--- config.mk ---
export PLATFORM = asap7
export DESIGN_NAME = writeback_arbiter_flat
export DESIGN_NICKNAME = d
export VERILOG_FILES = /design/src/rtl/writeback_arbiter_if.sv /design/src/rtl/writeback_arbiter.sv /design/src/flat_wrapper.sv
export SDC_FILE = /design/constraint.sdc
export NUM_CORES = 1
export LEC_CHECK = 0
export ABC_AREA = 1
export CELL_PAD_IN_SITES_DETAIL_PLACEMENT = 1
export CELL_PAD_IN_SITES_GLOBAL_PLACEMENT = 2
export CORE_ASPECT_RATIO = 2
export CORE_MARGIN = 1
export CORE_UTILIZATION = 38
export CORNER = BC
export CTS_CLUSTER_DIAMETER = 30
export DETAILED_ROUTE_END_ITERATION = 16
export DONT_BUFFER_PORTS = 1
export PLACE_DENSITY = 0.95
export SYNTH_ARGS = -nofsm -noshare
export SYNTH_HDL_FRONTEND = slang
export SYNTH_SLANG_ARGS = --single-unit
--- constraint.sdc ---
# times in ps, capacitances in fF
create_clock -name clk -period 560 [get_ports clk]
set_input_delay 0 -clock clk [delete_from_list [all_inputs] [get_ports clk]]
set_output_delay 0 -clock clk [all_outputs]
set_load 2 [all_outputs]
--- src/rtl/writeback_arbiter_if.sv ---
// -----------------------------------------------------------------------------
// writeback_arbiter_if
// Bundle between the execution units, the writeback arbiter and the
// register file / csr consumers.
//   Producer side : res_v, res, res_rd, res_exc (per unit), flush
//   Grant         : ok_o (one-hot accept back to the producers)
//   Commit side   : wb_v, wb_rd, wb_data, exc_v, exc_unit, instret_v
// Modports:
//   master : the environment (producers + consumers)
//   slave  : the arbiter itself
// -----------------------------------------------------------------------------
interface writeback_arbiter_if #(
    parameter int NUNITS = 4,
    parameter int DATA_W = 32
);
    localparam int UW = $clog2(NUNITS);

    logic [NUNITS-1:0]        res_v;
    logic [NUNITS*DATA_W-1:0] res;
    logic [NUNITS*5-1:0]      res_rd;
    logic [NUNITS-1:0]        res_exc;
    logic [NUNITS-1:0]        ok_o;
    logic                     flush;
    logic                     wb_v;
    logic [4:0]               wb_rd;
    logic [DATA_W-1:0]        wb_data;
    logic                     exc_v;
    logic [UW-1:0]            exc_unit;
    logic                     instret_v;

    modport master (
        output res_v, res, res_rd, res_exc, flush,
        input  ok_o, wb_v, wb_rd, wb_data, exc_v, exc_unit, instret_v
    );

    modport slave (
        input  res_v, res, res_rd, res_exc, flush,
        output ok_o, wb_v, wb_rd, wb_data, exc_v, exc_unit, instret_v
    );
endinterface

--- src/rtl/writeback_arbiter.sv ---
// -----------------------------------------------------------------------------
// writeback_arbiter
// Commit stage behind the execution units. Each cycle one valid producer is
// granted round-robin; its result is registered onto the register-file write
// port, or reported as an exception, and a retire pulse is sent to the csr.
// Ports:
//   clk    : clock
//   rst_n  : synchronous active-low reset
//   bus    : writeback_arbiter_if.slave
//            in  res_v/res/res_rd/res_exc per unit, flush
//            out ok_o (combinational one-hot accept)
//            out wb_v/wb_rd/wb_data, exc_v/exc_unit, instret_v (registered)
// -----------------------------------------------------------------------------
module writeback_arbiter #(
    parameter int NUNITS = 4,
    parameter int DATA_W = 32
) (
    input  logic                  clk,
    input  logic                  rst_n,
    writeback_arbiter_if.slave    bus
);
    localparam int UW = $clog2(NUNITS);

    logic [UW-1:0]     r_rr;
    logic [UW-1:0]     w_g;
    logic              w_found;
    logic              w_grant_v;
    logic [NUNITS-1:0] w_ok;
    int                w_scan;
    logic [4:0]        w_sel_rd;
    logic [DATA_W-1:0] w_sel_data;
    logic              w_sel_exc;
    logic [UW-1:0]     w_rr_next;

    logic              r_wb_v_p1;
    logic [4:0]        r_wb_rd_p1;
    logic [DATA_W-1:0] r_wb_data_p1;
    logic              r_exc_v_p1;
    logic [UW-1:0]     r_exc_unit_p1;
    logic              r_vld_p1;

    // ---- stage p0: round-robin scan starting at r_rr ----
    always_comb begin
        w_found = 1'b0;
        w_g     = '0;
        w_scan  = 0;
        for (int k = 0; k < NUNITS; k++) begin
            w_scan = int'(r_rr) + k;
            if (w_scan >= NUNITS) w_scan = w_scan - NUNITS;
            if (!w_found && bus.res_v[w_scan]) begin
                w_found = 1'b1;
                w_g     = UW'(w_scan);
            end
        end
    end

    // A flush or reset suppresses the accept so producers keep their data.
    assign w_grant_v  = w_found & ~bus.flush & rst_n;
    assign w_ok       = w_grant_v ? (NUNITS'(1) << w_g) : '0;
    assign bus.ok_o   = w_ok;

    assign w_sel_rd   = bus.res_rd[w_g*5 +: 5];
    assign w_sel_data = bus.res[w_g*DATA_W +: DATA_W];
    assign w_sel_exc  = bus.res_exc[w_g];
    assign w_rr_next  = (w_g == UW'(NUNITS-1)) ? '0 : w_g + UW'(1);

    always_ff @(posedge clk) begin
        if (!rst_n) begin
            r_rr <= '0;
        end else if (bus.flush) begin
            r_rr <= '0;
        end else if (w_grant_v) begin
            r_rr <= w_rr_next;
        end
    end

    // ---- stage p1: registered commit ----
    always_ff @(posedge clk) begin
        if (!rst_n) begin
            r_wb_v_p1     <= 1'b0;
            r_wb_rd_p1    <= '0;
            r_wb_data_p1  <= '0;
            r_exc_v_p1    <= 1'b0;
            r_exc_unit_p1 <= '0;
            r_vld_p1      <= 1'b0;
        end else if (w_grant_v) begin
            // x0 writes are dropped but the instruction still retires.
            r_wb_v_p1    <= ~w_sel_exc & (w_sel_rd != 5'd0);
            r_wb_rd_p1   <= w_sel_rd;
            r_wb_data_p1 <= w_sel_data;
            r_exc_v_p1   <= w_sel_exc;
            r_vld_p1     <= ~w_sel_exc;
            if (w_sel_exc) r_exc_unit_p1 <= w_g;
        end else begin
            r_wb_v_p1  <= 1'b0;
            r_exc_v_p1 <= 1'b0;
            r_vld_p1   <= 1'b0;
        end
    end

    assign bus.wb_v      = r_wb_v_p1;
    assign bus.wb_rd     = r_wb_rd_p1;
    assign bus.wb_data   = r_wb_data_p1;
    assign bus.exc_v     = r_exc_v_p1;
    assign bus.exc_unit  = r_exc_unit_p1;
    assign bus.instret_v = r_vld_p1;
endmodule

--- src/flat_wrapper.sv ---
// flat-port wrapper written by rule: the top's interface ports become plain ports
module writeback_arbiter_flat 
#(
    parameter int NUNITS = 4,
    parameter int DATA_W = 32
)
  (clk, rst_n, bus_res_v, bus_res, bus_res_rd, bus_res_exc, bus_flush, bus_ok_o, bus_wb_v, bus_wb_rd, bus_wb_data, bus_exc_v, bus_exc_unit, bus_instret_v);
  writeback_arbiter_if #(.NUNITS(NUNITS), .DATA_W(DATA_W)) bus_i ();
  input  logic clk;
  input  logic rst_n;
  input wire logic [$bits(bus_i.res_v)-1:0] bus_res_v;
  input wire logic [$bits(bus_i.res)-1:0] bus_res;
  input wire logic [$bits(bus_i.res_rd)-1:0] bus_res_rd;
  input wire logic [$bits(bus_i.res_exc)-1:0] bus_res_exc;
  input wire logic [$bits(bus_i.flush)-1:0] bus_flush;
  output wire logic [$bits(bus_i.ok_o)-1:0] bus_ok_o;
  output wire logic [$bits(bus_i.wb_v)-1:0] bus_wb_v;
  output wire logic [$bits(bus_i.wb_rd)-1:0] bus_wb_rd;
  output wire logic [$bits(bus_i.wb_data)-1:0] bus_wb_data;
  output wire logic [$bits(bus_i.exc_v)-1:0] bus_exc_v;
  output wire logic [$bits(bus_i.exc_unit)-1:0] bus_exc_unit;
  output wire logic [$bits(bus_i.instret_v)-1:0] bus_instret_v;
  assign bus_i.res_v = bus_res_v;
  assign bus_i.res = bus_res;
  assign bus_i.res_rd = bus_res_rd;
  assign bus_i.res_exc = bus_res_exc;
  assign bus_i.flush = bus_flush;
  assign bus_ok_o = bus_i.ok_o;
  assign bus_wb_v = bus_i.wb_v;
  assign bus_wb_rd = bus_i.wb_rd;
  assign bus_wb_data = bus_i.wb_data;
  assign bus_exc_v = bus_i.exc_v;
  assign bus_exc_unit = bus_i.exc_unit;
  assign bus_instret_v = bus_i.instret_v;
  writeback_arbiter #(.NUNITS(NUNITS), .DATA_W(DATA_W)) u_core (.clk(clk), .rst_n(rst_n), .bus(bus_i));
endmodule
--- asap7_excerpts/config.mk ---
# From asap7/config.mk (excerpt)
# The design's config.mk overrides what is set with ?=.
export DONT_USE_CELLS          = *x1p*_ASAP7* *xp*_ASAP7*
export DONT_USE_CELLS          += SDF* ICG*
export IO_PLACER_H             ?= M4
export IO_PLACER_V             ?= M5
export PLACE_DENSITY ?= 0.60
export MIN_ROUTING_LAYER       ?= M2
export MIN_CLK_ROUTING_LAYER   ?= M4
export MAX_ROUTING_LAYER       ?= M7
--- asap7_excerpts/tech.lef ---
# From asap7/lef/asap7_tech_1x_201209.lef (excerpt)
LAYER M1
  TYPE ROUTING ;
  DIRECTION VERTICAL ;
  PITCH 0.036 ;
  WIDTH 0.018 ;
END M1
LAYER M2
  TYPE ROUTING ;
  DIRECTION HORIZONTAL ;
  WIDTH 0.018 ;
  PITCH 0.045 0.036 ;
END M2
LAYER M3
  TYPE ROUTING ;
  DIRECTION VERTICAL ;
  PITCH 0.036 ;
  WIDTH 0.018 ;
END M3
LAYER M4
  TYPE ROUTING ;
  DIRECTION HORIZONTAL ;
  PITCH 0.048 ;
  WIDTH 0.024 ;
END M4
LAYER M5
  TYPE ROUTING ;
  DIRECTION VERTICAL ;
  PITCH 0.048 ;
  WIDTH 0.024 ;
END M5
LAYER M6
  TYPE ROUTING ;
  DIRECTION HORIZONTAL ;
  PITCH 0.064 ;
  WIDTH 0.032 ;
END M6
LAYER M7
  TYPE ROUTING ;
  DIRECTION VERTICAL ;
  PITCH 0.064 ;
  WIDTH 0.032 ;
  TYPE ROUTING ;
  DIRECTION VERTICAL ;
END M7
# From asap7/lef/asap7sc7p5t_28_R_1x_220121a.lef (excerpt)
SITE asap7sc7p5t
  CLASS CORE ;
  SIZE 0.054 BY 0.270 ;
END asap7sc7p5t
--- asap7_excerpts/setRC.tcl ---
# From asap7/setRC.tcl (excerpt)
# Resistance in kohm and capacitance in fF, per um of wire. Final timing uses extracted values instead.
set_layer_rc -layer M2 -resistance 4.62311E-02 -capacitance 1.84542E-01
set_layer_rc -layer M3 -resistance 3.63251E-02 -capacitance 1.53955E-01
set_layer_rc -layer M4 -resistance 2.03083E-02 -capacitance 1.89434E-01
set_layer_rc -layer M5 -resistance 1.93005E-02 -capacitance 1.71593E-01
set_layer_rc -layer M6 -resistance 1.18619E-02 -capacitance 1.76146E-01
set_layer_rc -layer M7 -resistance 1.25311E-02 -capacitance 1.47030E-01
set_wire_rc -signal -resistance 3.23151E-02 -capacitance 1.73323E-01
set_wire_rc -clock -resistance 5.13971E-02 -capacitance 1.44549E-01
--- asap7_excerpts/cells.lib ---
/* Parts of the Liberty data used for synthesis and timing (excerpt, values as in the source).
   Cells: for some kinds of gate, the type with the most instances after synthesis of the first run.
   It also covers part of the worst setup path after synthesis of the first run. Delay tables are
   given for some arcs of that path, cut to the rows and columns near its slews and loads. The other
   tables are samples, cut to their first index points. All files have the units and conditions of
   the first. Other cells, attributes and tables are omitted. */
/* asap7/lib/NLDM/asap7sc7p5t_AO_RVT_FF_nldm_211120.lib.gz */
library (asap7sc7p5t_AO_RVT_FF_nldm_211120) {
  delay_model : table_lookup;
  capacitive_load_unit (1,ff);
  leakage_power_unit : "1pW";
  time_unit : "1ps";
  voltage_unit : "1V";
  nom_temperature : 0;
  nom_voltage : 0.77;
  operating_conditions (PVT_0P77V_0C) {
    process : 1;
    temperature : 0;
    voltage : 0.77;
  }
  power_lut_template (power_template_7x7_x1) {
    variable_1 : input_transition_time;
    variable_2 : total_output_net_capacitance;
  }
  cell (AO21x1_ASAP7_75t_R) {
    area : 0.08748;
    leakage_power () {
      value : 82.0151;
    }
    pin (Y) {
      direction : output;
      function : "(A1 * A2) + (B)";
      internal_power () {
        related_pin : "B";
        when : "(!A1 * !A2)";
        rise_power (power_template_7x7_x1) {
          index_1 ("5, 10, 20");
          index_2 ("0.72, 1.44, 2.88");
          values ( \
            "0.124563, 0.130423, 0.135505", \
            "0.118582, 0.123404, 0.128664", \
            "0.11508, 0.119451, 0.125006" \
          );
        }
      }
    }
    pin (A1) {
      direction : input;
      capacitance : 0.620008;
    }
    pin (A2) {
      direction : input;
      capacitance : 0.634173;
    }
    pin (B) {
      direction : input;
      capacitance : 0.634463;
    }
  }
}
/* asap7/lib/NLDM/asap7sc7p5t_INVBUF_RVT_FF_nldm_220122.lib.gz */
library (asap7sc7p5t_INVBUF_RVT_FF_nldm_211120) {
  lu_table_template (delay_template_7x7_x1) {
    variable_1 : input_net_transition;
    variable_2 : total_output_net_capacitance;
  }
  cell (BUFx6f_ASAP7_75t_R) {
    area : 0.1458;
    pin (Y) {
      direction : output;
      function : "A";
      timing () {
        related_pin : "A";
        timing_sense : positive_unate;
        timing_type : combinational;
        cell_fall (delay_template_7x7_x1) {
          index_1 ("20, 40");
          index_2 ("2.88, 5.76, 11.52, 23.04");
          values ( \
            "16.4406, 18.0847, 20.795, 25.6444", \
            "20.8547, 22.59, 25.426, 30.38" \
          );
        }
      }
    }
    pin (A) {
      direction : input;
      capacitance : 1.33316;
    }
  }
  cell (INVx1_ASAP7_75t_R) {
    area : 0.04374;
    leakage_power () {
      value : 32.6162;
    }
    pin (Y) {
      direction : output;
      function : "!A";
    }
    pin (A) {
      direction : input;
      capacitance : 0.683716;
    }
  }
}
/* asap7/lib/NLDM/asap7sc7p5t_OA_RVT_FF_nldm_211120.lib.gz */
library (asap7sc7p5t_OA_RVT_FF_nldm_211120) {
  lu_table_template (delay_template_7x7_x1) {
    variable_1 : input_net_transition;
    variable_2 : total_output_net_capacitance;
  }
  cell (OA21x2_ASAP7_75t_R) {
    area : 0.10206;
    leakage_power () {
      value : 118.393;
    }
    pin (Y) {
      direction : output;
      function : "(A1 * B) + (A2 * B)";
    }
    pin (A1) {
      direction : input;
      capacitance : 0.618357;
    }
    pin (A2) {
      direction : input;
      capacitance : 0.64849;
    }
    pin (B) {
      direction : input;
      capacitance : 0.636321;
    }
  }
  cell (OAI21x1_ASAP7_75t_R) {
    area : 0.11664;
    pin (Y) {
      direction : output;
      function : "(!A1 * !A2) + (!B)";
      timing () {
        related_pin : "A1";
        timing_sense : negative_unate;
        timing_type : combinational;
        cell_fall (delay_template_7x7_x1) {
          index_1 ("5, 10, 20");
          index_2 ("0.72, 1.44");
          values ( \
            "5.76011, 7.29546", \
            "6.50992, 8.20331", \
            "7.56468, 9.48916" \
          );
        }
      }
    }
    pin (A1) {
      direction : input;
      capacitance : 1.23921;
    }
    pin (A2) {
      direction : input;
      capacitance : 1.07892;
    }
    pin (B) {
      direction : input;
      capacitance : 1.37889;
    }
  }
}
/* asap7/lib/NLDM/asap7sc7p5t_SIMPLE_RVT_FF_nldm_211120.lib.gz */
library (asap7sc7p5t_SIMPLE_RVT_FF_nldm_250407) {
  lu_table_template (delay_template_7x7) {
    variable_1 : input_net_transition;
    variable_2 : total_output_net_capacitance;
  }
  cell (NAND2x2_ASAP7_75t_R) {
    area : 0.1458;
    pin (Y) {
      direction : output;
      function : "(!A) + (!B)";
      timing () {
        related_pin : "A";
        timing_sense : negative_unate;
        timing_type : combinational;
        cell_rise (delay_template_7x7) {
          index_1 ("10, 20");
          index_2 ("1.44, 2.88");
          values ( \
            "9.34862, 11.3785", \
            "12.2252, 14.6549" \
          );
        }
      }
    }
    pin (A) {
      direction : input;
      capacitance : 2.09909;
    }
    pin (B) {
      direction : input;
      capacitance : 2.22176;
    }
  }
  cell (NOR2x1_ASAP7_75t_R) {
    area : 0.08748;
    cell_leakage_power : 45.8729;
    leakage_power () {
      value : 45.8729;
    }
    pin (Y) {
      direction : output;
      function : "(!A * !B)";
      timing () {
        related_pin : "A";
        timing_sense : negative_unate;
        timing_type : combinational;
        cell_rise (delay_template_7x7) {
          index_1 ("5, 10, 20, 40");
          index_2 ("2.88, 5.76");
          values ( \
            "12.5136, 19.903", \
            "13.8263, 21.2394", \
            "16.2116, 23.694", \
            "19.708, 28.227" \
          );
        }
      }
    }
    pin (A) {
      direction : input;
      capacitance : 1.08944;
    }
    pin (B) {
      direction : input;
      capacitance : 1.10419;
    }
  }
}
/* asap7/lib/NLDM/asap7sc7p5t_SEQ_RVT_FF_nldm_220123.lib */
library (asap7sc7p5t_SEQ_RVT_FF_nldm_220123) {
  lu_table_template (delay_template_7x7) {
    variable_1 : input_net_transition;
    variable_2 : total_output_net_capacitance;
  }
  power_lut_template (passive_power_template_7x1) {
    variable_1 : input_transition_time;
  }
  cell (DFFHQNx1_ASAP7_75t_R) {
    area : 0.2916;
    leakage_power () {
      value : 150.698;
    }
    pin (QN) {
      direction : output;
      function : "IQN";
      timing () {
        related_pin : "CLK";
        timing_sense : non_unate;
        timing_type : rising_edge;
        cell_fall (delay_template_7x7) {
          index_1 ("5, 10");
          index_2 ("1.44, 2.88, 5.76");
          values ( \
            "35.789, 41.5655, 50.4255", \
            "37.3171, 43.095, 51.954" \
          );
        }
      }
    }
    pin (CLK) {
      direction : input;
      capacitance : 0.52201;
      internal_power () {
        when : "(!D * !QN)";
        fall_power (passive_power_template_7x1) {
          index_1 ("5, 10");
          values ( \
            "0.729938, 0.724046" \
          );
        }
      }
    }
    pin (D) {
      direction : input;
      capacitance : 0.62135;
    }
    ff (IQN,IQNN) {
      clocked_on : "CLK";
      next_state : "!D";
    }
  }
}
# ---- Word level (Yosys, flattened, before mapping)
# Index checks and enable logic that the tools add are counted.
# W data, S select, Z words.
dict set report word_totals {
  mem_bits_rw 0
  wordCells 73
  latch_bits 0
  memories 0
  mem_bits_ro 0
  ff_bits 44
  output_inout_bits 46
  input_bits 159
}
dict set report classes {
  multipliers 1
  n_reduce_logical 10
  shifts 3
  addsub 8
  n_mux 28
  div_mod_pow 0
  eq_ne 1
  magnitude_cmp 9
  bitwise 6
}
# op n
set op_table {}
lappend op_table {{$lt A32 B4 Y1 const B} 4}
lappend op_table {{$mux W32} 4}
lappend op_table {{$shiftx A128 B8 Y32} 1}
lappend op_table {{$ge A32 B4 Y1 const B} 3}
lappend op_table {{$sub A32 B4 Y32 const B} 3}
lappend op_table {{$shiftx A20 B6 Y5} 1}
lappend op_table {{$mux W1} 13}
lappend op_table {{$bmux W1 S2} 5}
lappend op_table {{$mux W2} 5}
lappend op_table {{$add A2 B2 Y3 const B} 2}
lappend op_table {{$mul A2 B3 Y5 const B} 1}
lappend op_table {{$reduce_bool A5 Y1} 1}
lappend op_table {{$mux W4} 1}
lappend op_table {{$reduce_and A2 Y1} 2}
lappend op_table {{$shl A1 B2 Y4 const A} 1}
lappend op_table {{$sub A2 B3 Y4 const B} 1}
lappend op_table {{$add A2 B1 Y3 const B} 1}
lappend op_table {{$and A1 B1 Y1} 3}
lappend op_table {{$ge A2 B3 Y1 const B} 1}
lappend op_table {{$logic_and A1 B1 Y1} 3}
lappend op_table {{$logic_not A1 Y1} 3}
lappend op_table {{$lt A2 B3 Y1 const B} 1}
lappend op_table {{$not A1 Y1} 3}
lappend op_table {{$add A2 B1 Y2 const B} 1}
lappend op_table {{other kinds (2)} 2}

# ---- Longest topological paths before layout
# Gate-level depths: netlist of the first run.
dict set report logic_depth {
  depth_word 19
  mapped_depth 15
  mapped_depth_nobuf 14
}

# ---- Worst setup path after synthesis of the first run
# OpenSTA, ideal clock, no wires.
dict set report synth_path {
  path_kind {register -> register}
  start {reg u_core.r_rr[0]}
  end {reg u_core.r_wb_v_p1, in the netlist u_core.bus.wb_v}
  setup_slack_ps 299.4
  path_stages_with_launch 15
  setup_time_ps 15.2
  path_buffers 3
  arrival_ps 245.4
  synth_period_minus_slack_ps 260.6
  cell_sequence {DFFHQNx1 BUFx6f NOR2x1 NOR2x2 NAND2x2 OAI21x1 NAND2x2 OAI21x1 BUFx6f BUFx3 NOR2x1 OAI21x1 NAND2x1 NOR3x1 AOI21x1}
}
dict set report synth_between {
  elab_chain_cells 19
  word_cells_on_any_way 51
  cone_classes {add/sub (7); mul (1); order compare (4); shift (1); mux (26); bitwise (4); reduce/logical (8)}
}
# item line
set synth_lines {}
lappend synth_lines {{start, declared} writeback_arbiter.sv:24} ;# logic [UW-1:0] r_rr;
lappend synth_lines {{start signal, assigned} writeback_arbiter.sv:73} ;# r_rr <= w_rr_next;
lappend synth_lines {{branches (longest 19 deep; another with $sub A32 B4 Y32)} n/a}
lappend synth_lines {{end signal, assigned} writeback_arbiter.sv:88} ;# r_wb_v_p1 <= ~w_sel_exc & (w_sel_rd != 5'd0);
lappend synth_lines {{end, declared} writeback_arbiter.sv:35} ;# logic r_wb_v_p1;
# Several ways; the timed one is not identified. The select of a mux whose other input is x is not followed.
# A chain may end at the register's enable or synchronous reset.

# ---- Worst setup path after layout of the first run
# Ends and elaborated chain as after synthesis.

# ---- The excerpt's cells in the synthesized netlist of the first run
# cell_type n total_area_um2
set synth_cell_usage {}
lappend synth_cell_usage {AO21x1 72 6.299}
lappend synth_cell_usage {INVx1 64 2.799}
lappend synth_cell_usage {NOR2x1 62 5.424}
lappend synth_cell_usage {DFFHQNx1 44 12.830}
lappend synth_cell_usage {OA21x2 33 3.368}
lappend synth_cell_usage {OAI21x1 17 1.983}
lappend synth_cell_usage {NAND2x2 8 1.166}
lappend synth_cell_usage {BUFx6f 6 0.875}
lappend synth_cell_usage {{types not in the excerpt (17)} 154 15.805}
lappend synth_cell_usage {total 460 50.549}

# ---- Cell delays on the worst setup path before layout of the first run
# OpenSTA, ideal clock, no wires.
dict set report synth_path_start {
  path_kind {register -> register}
  launch_clock_arrival_ps 0.0
}
# cell_type pins edges input_slew_ps output_load_fF arc_delay_ps
set synth_arcs {}
lappend synth_arcs {DFFHQNx1 CLK->QN rise->fall 0.0 5.28 47.4}
lappend synth_arcs {BUFx6f A->Y fall->fall 36.0 14.34 25.7}
lappend synth_arcs {NOR2x1 A->Y fall->rise 16.4 3.30 16.5}
lappend synth_arcs {NOR2x2 B->Y rise->fall 23.2 3.28 12.7}
lappend synth_arcs {NAND2x2 A->Y fall->rise 14.2 2.62 12.4}
lappend synth_arcs {OAI21x1 B->Y rise->fall 14.5 2.22 12.2}
lappend synth_arcs {NAND2x2 B->Y fall->rise 16.5 2.60 11.4}
lappend synth_arcs {OAI21x1 B->Y rise->fall 16.0 3.56 15.5}
lappend synth_arcs {BUFx6f A->Y fall->fall 21.6 9.47 20.2}
lappend synth_arcs {BUFx3 A->Y fall->fall 11.8 6.25 19.1}
lappend synth_arcs {NOR2x1 B->Y fall->rise 13.6 1.24 9.7}
lappend synth_arcs {OAI21x1 A1->Y rise->fall 12.5 1.08 7.7}
lappend synth_arcs {NAND2x1 B->Y fall->rise 14.8 1.97 12.8}
lappend synth_arcs {NOR3x1 B->Y rise->fall 17.3 1.09 12.8}
lappend synth_arcs {AOI21x1 A2->Y fall->rise 15.7 0.62 9.5}
dict set report synth_capture {
  arrival_ps 245.4
  required_time_ps 544.8
  setup_slack_ps 299.4
}

==> results.yml, run 1 <==
synthesis:
  avgSynthCellArea_um2: 0.110
  synth_flop_cell: "DFFHQNx1"
  synthCells: 460
  synth_area_leaders: "DFFHQNx1 25%, AO21x1 12%, NOR2x1 11%, AO22x1 8.3%, OA21x2 6.7%"
  synth_area_um2: 50.5
  synthArstFlopShare_pct: 0
  yosysWarnings: 1
  ys_types: 25
  yosysMostFrequentCell: "AO21x1"
  ys_seq_elements: 44
  yosysTopAreaCellShare_pct: 25.4
  synth_largest_area_cell: "DFFHQNx1"
  yosys-top-cells-count: "72 x AO21x1, 64 x INVx1, 62 x NOR2x1"
  synth-seq-area-share_pct: 25.4
  syn_nets: 619
setup_path:
  required_ps: 604
  worstPathArrival_ps: 522
  startpoint_type: "register"
  worstSetupPathType: "reg -> reg"
  cp_max_fo: 28
  cp-end-kind: "register"
clock_tree:
  cts_tree: "done"
  htreeDepth: 2
  path_clk_slew_ps: 20
  clock_sink_count: 44
  postCtsSetupBuffers: 0
  clock_path_buffers: 2
  clk_latency_ps: 43
  cts_buffers: 5
  root_buffer: "BUFx4"
route:
  ant_nets: 0
  vias: 4882
  wl_m4_um: 258
  dr.pass1.iters: 4
  viasPerCell: 6.34
  wirelength_um: 1810
  wl_m3_um: 888
  wl_m2_um: 583
  drtIter0Drc: 67
  drc_errors: 0
  wl_per_cell_um: 2.35
hold_path:
  hold_path.class: "in -> reg"
outcome:
  violations: "negative hold slack"
  status: "finished with violations"
flow_run:
  timing.max_cap.violations: 0
grt:
  grt_pass1_wl_um: 2310
  grt_max_degree: 46
  grt_use_total_pct: 9.82
  grt_pass1_vias: 4485
  grt_overflow: 0
placement:
  port_buffers: 0
  hpwl_um: 998
  dp_cells: 554
  post-place-ws_ps: 137
  globalplace.congestion: 0.539
cells_and_area:
  antenna_cells: 0
  drive_above_1_share_pct: 47.4
  nNetsFinal: 808
  area_growth_pct: 34.5
  instances_no_fill: 770
sta:
  worst_clock_skew_ps: 2.43
  setup_slack_ps: 82.3
  slew_headroom_pct: 42.6
  setup_viol: 0
  rsz0062_at_grt: "no"
  period_share_pct: 85.3
  max_freq_mhz: 2090
  drv_slew: 0
  worstMarginPinSlew_ps: 184
  hold_violations: 1
  setup_tns_ps: 0
  fin_crit_ps: 478
  hold_ws_ps: -0.0500
floorplanning:
  io_pins: 205
  die_h_um: 18.3
  num_rows: 60
  die_area_um2: 186
  core_area_um2: 131
  start_util_pct: 38.5
  die-width_um: 10.2
pwr:
  leakagePower_nw: 42.3
  max-vdd-ir-drop_mv: 2.10
  p_per_area_nw_per_um2: 9790
==> flip-flops by register name, indices dropped and copies added (netlist names) <==
| name | flops |
|---|---|
| u_core.bus.exc_unit | 2 |
| u_core.bus.exc_v | 1 |
| u_core.bus.instret_v | 1 |
| u_core.bus.wb_data | 32 |
| u_core.bus.wb_rd | 5 |
| u_core.bus.wb_v | 1 |
| u_core.r_rr | 2 |
==> layer usage <==
| metal | share of wire (%) | vias up | global-route usage [%] |
|---|---|---|---|
| M1 | - | 1874 | - |
| M2 | 32 | 2548 | 20.2 |
| M3 | 49 | 392 | 18.9 |
| M4 | 14 | 68 | 5.93 |
| M5 | 4.2 | 0 | 3.39 |
| M6 | 0 | 0 | 0 |
| M7 | 0 | - | 0 |
==> final cells by class <==
cell class / count / area (um^2)
Fill cell: 1031 / 63.2
Tap cell: 120 / 3.50
Timing Repair Buffer: 211 / 15.4
Multi-Input combinational cell: 320 / 32.1
Clock buffer: 8 / 1.09
Inverter: 67 / 3.00
Sequential cell: 44 / 12.8
==> final timing paths <==
| check | start | to | slack (ps) | depth (start not counted) |
|---|---|---|---|---|
| worst max-delay path | u_core.r_rr[0]$_SDFFE_PP0P_ | u_core.bus.wb_v$_SDFF_PN0_ | 82 | 19 |
| worst min-delay path | bus_res_rd[0] | u_core.bus.wb_rd[0]$_SDFFE_PN0P_ | -0.05 | 6 |
| worst max register to register | u_core.r_rr[0]$_SDFFE_PP0P_ | u_core.bus.wb_v$_SDFF_PN0_ | 82 | 19 |
| worst min register to register | u_core.bus.wb_rd[0]$_SDFFE_PN0P_ | u_core.bus.wb_rd[0]$_SDFFE_PN0P_ | 51 | 2 |
==> metrics by stage <==
stage / total power (W) / area [um^2] / utilization (%)
after floorplan: 0.000439 / 50.5 / -
after global placement: 0.000453 / 51.7 / 39.4
after detailed placement: 0.000455 / 51.7 / 39.4
after CTS: 0.000610 / 61.1 / 46.6
after global routing: 0.000687 / 68.0 / 51.8
final: 0.000666 / 68.0 / 51.8
==> power breakdown <==
| group | leakage, nW | switching [W] | internal (W) | total, W |
|---|---|---|---|---|
| sequential | 7.13 | 0.0000220 | 0.000165 | 0.000187 |
| clock | 0.924 | 0.0000412 | 0.0000498 | 0.0000910 |
| combinational | 34.2 | 0.000194 | 0.000193 | 0.000388 |
| total | 42.3 | 0.000257 | 0.000408 | 0.000666 |
==> kinds of logic after synthesis <==
| logic type | share of synthesized area (%) |
|---|---|
| AO/OA/AOI/OAI | 35.2 |
| XOR/XNOR | 0.635 |
| buffers and inverters | 11.0 |
| AND/OR/NAND/NOR | 27.8 |
| flip-flops | 25.4 |
==> critical path, stage by stage, from the launching register on <==
cell and delay, ps:
DFFHQNx1 92, INVx3 28, NOR2x1 23, NOR2x2 12, NAND2x1 14, NAND2x2 10, INVx1 11, NOR2x1 11
OAI21x1 61, NOR2x1 61, BUFx3 38, AOI22x1 15, BUFx2 19, NAND2x1 5, BUFx2 13, BUFx2 14
NOR2x1 7, BUFx2 14, AOI21x1 7, BUFx2 14
==> layout by cell type (no fill, tap or decap) <==
| cell | n |
|---|---|
| OA21x2 | 33 |
| NAND2x1 | 27 |
| BUFx12 | 2 |
| NOR3x1 | 3 |
| AND2x2 | 4 |
| OR2x2 | 32 |
| XNOR2x2 | 1 |
| DFFHQNx1 | 44 |
| AOI22x1 | 2 |
| INVx2 | 1 |
| AND4x1 | 1 |
| NOR2x1 | 62 |
| BUFx3 | 3 |
| BUFx4f | 1 |
| AOI21x1 | 14 |
| XOR2x2 | 1 |
| AND3x1 | 4 |
| NOR2x2 | 6 |
| AO21x1 | 72 |
| BUFx4 | 5 |
| NAND2x2 | 8 |
| AO22x1 | 32 |
| AND2x4 | 1 |
| INVx3 | 2 |
| BUFx2 | 208 |
| INVx1 | 64 |
| OAI21x1 | 17 |
==> timing repair <==
item	in CTS	in global routing
hold endpoints to repair	44	39
resized for setup	0	0
hold buffers	114	94
(Power assumes the default switching activity.)
==> inputs of run 2 (changes only) <==
Settings changed: CORE_UTILIZATION 38 to 32, PLACE_DENSITY 0.95 to 0.88.
Clock period 560 ps to 420 ps, I/O delays scaled along.
==> run 2 against run 1 <==
The flow still finishes with violations (negative hold slack). Core utilization is 8.1 points lower. Final area hardly changed. Clock skew is 0.43 ps lower. Wire length is 2.0% lower. Clock power is 4.8% lower. Combinational power is 33% higher. Global-route usage is 0.84 points lower. Largest cell class unchanged.
==> results.yml, run 2 (same netlist as run 1, synthesis figures left out) <==
pwr:
  finalPower_w: 0.000851
  leakagePower_nw: 42.1
  p_per_area_nw_per_um2: 12500
  max-vdd-ir-drop_mv: 2.89
sta:
  worst_clock_skew_ps: 2.00
  rsz0062_at_grt: "no"
  fin_crit_ps: 387
  max_freq_mhz: 2580
  drv_slew: 0
  slew_headroom_pct: 51.7
  worstMarginPinSlew_ps: 154
  hold_violations: 3
  setup_tns_ps: 0
  hold_ws_ps: -1.18
  setup_viol: 0
  period_share_pct: 92.2
  setup_slack_ps: 32.8
grt:
  grt_pass1_vias: 4761
  grt_overflow: 0
  grt_max_degree: 49
  grt_use_total_pct: 8.97
  grt_pass1_wl_um: 2410
cells_and_area:
  largest_reg_flops: 32
  nNetsFinal: 808
  drive_above_1_share_pct: 47.3
  nFillCells: 1143
  antenna_cells: 0
  seq_area_um2: 12.8
  area_growth_pct: 34.6
  final_common_cell: "BUFx2"
  finalInstanceArea_um2: 68.0
  mostFrequentLayoutCells: "204 x BUFx2, 72 x AO21x1, 64 x INVx1, 62 x NOR2x1, 44 x DFFHQNx1"
  multi_input_area_um2: 32.1
clock_tree:
  cts_tree: "done"
  clock_sink_count: 44
  postCtsSetupBuffers: 0
  htreeDepth: 2
  clock_path_buffers: 2
  cts_resized: 0
  root_buffer: "BUFx4"
  cts_buffers: 5
  path_clk_slew_ps: 19
  clk_latency_ps: 42
outcome:
  status: "finished with violations"
  violations: "negative hold slack"
setup_path:
  worstPathArrival_ps: 429
  required_ps: 462
  worstSetupPathType: "reg -> reg"
  cp_max_fo: 30
  startpoint_type: "register"
  cp-end-kind: "register"
placement:
  post-place-ws_ps: 71.1
  place_area_um2: 52.5
  port_buffers: 0
  hpwl_um: 1200
  globalplace.congestion: 0.547
route:
  viasPerCell: 6.06
  wl_per_cell_um: 2.27
  wirelength_um: 1770
  vias: 4724
  ant_nets: 0
  dr.pass1.iters: 2
  drc_errors: 0
  drtIter0Drc: 84
floorplanning:
  die_area_um2: 215
  die-width_um: 10.9
  core_area_um2: 155
  num_rows: 65
  die_h_um: 19.8
  start_util_pct: 32.5
  io_pins: 205
hold_path:
  hold_path.class: "in -> reg"
flow_run:
  timing.max_cap.violations: 0
## run 2: area by class of cell
cell class,count,share of cell area [%]
clock buffer,5,0.750
clock inverter,2,0.214
inverter,67,4.41
multi-input combinational,320,47.3
sequential,44,18.9
tap,130,5.57
timing repair buffer,211,22.9
## run 2: metal layers
metal | global-route usage, % | up-vias | wire, um
M2 | 14.3 | 2406 | 519
M3 | 21.0 | 297 | 943
M1 | - | 1873 | -
M7 | 0 | - | 0
M6 | 0 | 0 | 0
M5 | 5.93 | 2 | 190
M4 | 2.09 | 146 | 116
## run 2: worst paths after layout
path                                         start                                   to  slack (ps)  cells after the start
hold reg to reg   u_core.bus.wb_rd[1]$_SDFFE_PN0P_     u_core.bus.wb_rd[1]$_SDFFE_PN0P_          50                      2
setup reg to reg       u_core.r_rr[0]$_SDFFE_PP0P_  u_core.bus.wb_data[27]$_SDFFE_PN0P_          33                     15
setup / recovery       u_core.r_rr[0]$_SDFFE_PP0P_  u_core.bus.wb_data[27]$_SDFFE_PN0P_          33                     15
hold / removal                        bus_res_v[2]          u_core.r_rr[0]$_SDFFE_PP0P_          -1                      5
## run 2: critical path: stages, from the launching register on
cell,delay [ps]
DFFHQNx1,66
INVx3,26
NOR2x1,21
NOR2x2,12
NOR2x1,16
OAI21x1,15
OA21x2,48
INVx3,18
NAND2x2,32
BUFx3,34
NOR2x1,11
AO21x1,16
BUFx2,13
AO21x1,15
BUFx2,14
BUFx2,13
## run 2: what timing repair did
| action | 4_1_cts | 5_1_grt |
|---|---|---|
| endpoints found under the setup margin | 0 | 0 |
| hold endpoints to repair | 44 | 38 |
| hold buffers | 117 | 87 |
## run 2: power breakdown
part / internal (W) / switching, W / leakage, nW / total [W]
registers: 0.000220 / 0.0000272 / 7.13 / 0.000247
clock network: 0.0000314 / 0.0000552 / 0.478 / 0.0000866
logic: 0.000257 / 0.000260 / 34.5 / 0.000517
total: 0.000508 / 0.000342 / 42.1 / 0.000851
## run 2: through the flow
step                      utilization [%]  cells
after floorplan                         -    460
after global placement               33.8    568
after detailed placement             33.8    568
after CTS                            39.7    692
after global routing                 43.8    779
final                                43.8    779
==> inputs of run 3 (changes only) <==
Settings changed: CORE_ASPECT_RATIO 2 to not set.
==> run 3 against run 2 <==
Clock skew is 1.1 ps higher. Die area is 1.4% lower. Sequential share of layout area is 0.13 points higher. Clock-buffer cell count is 2 higher. Final area is 0.71% lower. Wire length is 1.1% higher. First-iteration DRC count is 9.5% lower. Core utilization is 0.36 points lower. The run now ends clean. Hold slack better by 3.1 ps. Largest cell class unchanged.
==> results.yml, run 3 (same netlist as run 1, synthesis figures left out) <==
setup_path:
  worstSetupPathType: "reg -> reg"
  cp-end-kind: "register"
  startpoint_type: "register"
  worstPathArrival_ps: 410
  required_ps: 457
  cp_max_fo: 48
floorplanning:
  num_rows: 46
  core_area_um2: 156
  die_area_um2: 212
  start_util_pct: 32.5
  die-width_um: 14.6
  io_pins: 205
  die_h_um: 14.6
placement:
  hpwl_um: 1100
  globalplace.congestion: 0.572
  place_area_um2: 51.4
  port_buffers: 0
flow_run:
  timing.max_cap.violations: 0
sta:
  setup_tns_ps: 0
  slew_headroom_pct: 64.8
  period_share_pct: 88.7
  hold_violations: 0
  fin_crit_ps: 373
  drv_slew: 0
  rsz0062_at_grt: "no"
  worst_clock_skew_ps: 3.11
  max_freq_mhz: 2680
  setup_viol: 0
  worstMarginPinSlew_ps: 113
clock_tree:
  clock_path_buffers: 2
  cts_buffers: 5
  root_buffer: "BUFx4"
  path_clk_slew_ps: 20
  clk_latency_ps: 44
  cts_tree: "done"
  cts_resized: 0
  clock_sink_count: 44
  htreeDepth: 2
route:
  dr.pass1.iters: 4
  wl_m3_um: 853
  wirelength_um: 1790
  viasPerCell: 6.67
  vias: 4995
  wl_m2_um: 589
  wl_per_cell_um: 2.39
  wl_m4_um: 226
  drc_errors: 0
  drtIter0Drc: 76
  ant_nets: 0
cells_and_area:
  final_common_cell: "BUFx2"
  mostFrequentLayoutCells: "210 x BUFx2, 72 x AO21x1, 64 x INVx1, 62 x NOR2x1, 44 x DFFHQNx1"
  nNetsFinal: 815
  drive_above_1_share_pct: 47.9
  seq_area_um2: 12.8
  nFillCells: 1115
  antenna_cells: 0
  finalInstanceArea_um2: 67.5
  multi_input_area_um2: 32.1
  largest_reg_flops: 32
  utilization_pct: 43.4
  area_growth_pct: 33.6
grt:
  grt_use_total_pct: 8.89
  grt_pass1_vias: 4617
  grt_max_degree: 49
  grt_overflow: 0
  grt_pass1_wl_um: 2380
outcome:
  status: "finished clean"
pwr:
  p_per_area_nw_per_um2: 12800
  max-vdd-ir-drop_mv: 2.10
  leakagePower_nw: 42.5
hold_path:
  hold_path.class: "in -> reg"
[run 3: cell count changes in the layout (fill, tap and decap cells not counted)]
cell	before	now
BUFx2	204	210
BUFx6f	2	1
BUFx4f	0	2
INVx3	4	3
BUFx3	5	7
[run 3: worst paths after layout]
path / endpoint / cells after the start / slack (ps) / startpoint
setup reg to reg: u_core.bus.exc_unit[0]$_SDFFE_PN0P_ / 18 / 47 / u_core.r_rr[0]$_SDFFE_PP0P_
setup / recovery: u_core.bus.exc_unit[0]$_SDFFE_PN0P_ / 18 / 47 / u_core.r_rr[0]$_SDFFE_PP0P_
hold reg to reg: u_core.bus.wb_rd[4]$_SDFFE_PN0P_ / 2 / 52 / u_core.bus.wb_rd[4]$_SDFFE_PN0P_
hold / removal: u_core.bus.wb_rd[4]$_SDFFE_PN0P_ / 6 / 2 / bus_res_rd[14]
[run 3: layout make-up]
cell class | instances | share of cell area (%)
Timing Repair Buffer | 218 | 23.8
Clock buffer | 7 | 1.10
Inverter | 67 | 4.45
Tap cell | 92 | 3.97
Clock inverter | 1 | 0.108
Sequential cell | 44 | 19.0
Multi-Input combinational cell | 320 | 47.6
[run 3: routing by layer]
metal | share of wire (%) | vias to the layer above | global-route usage, %
M7 | 0 | - | 0
M6 | 0 | 0 | 0
M5 | 6.7 | 0 | 3.53
M4 | 13 | 119 | 4.45
M3 | 48 | 390 | 17.6
M2 | 33 | 2598 | 17.9
M1 | - | 1888 | -
[run 3: repair_timing]
item / CTS / global route
hold buffers: 110 / 100
setup buffers: 0 / 0
hold endpoints to repair: 44 / 40
setup endpoints to repair: 0 / 0
[run 3: where the power goes]
part | switching [W] | internal, W
sequential | 0.0000273 | 0.000220
clock | 0.0000565 | 0.0000414
combinational | 0.000264 | 0.000259
[run 3: worst max-delay path: stages, from the launching register on]
cell and delay (ps):
DFFHQNx1 72, INVx3 24, NOR2x1 22, NOR2x2 12
NAND2x1 14, NAND2x2 10, INVx1 11, NOR2x1 11
OAI21x1 12, BUFx3 47, AND2x2 23, BUFx2 13
OAI21x1 6, BUFx2 18, AOI21x1 18, OAI21x1 9
BUFx2 17, NOR2x2 6, BUFx2 13
[run 3: stage by stage]
step	setup WS [ps]	std cells	power (W)	hold WS (ps)
6_report	47.5	749	0.000868	1.96
5_1_grt	30.9	749	0.000898	2.37
4_1_cts	65.8	649	0.000793	-30.6
3_5_place_dp	80.6	531	0.000615	0.303
3_3_place_gp	89.6	531	0.000610	0.152
2_1_floorplan	159	460	0.000585	13.3
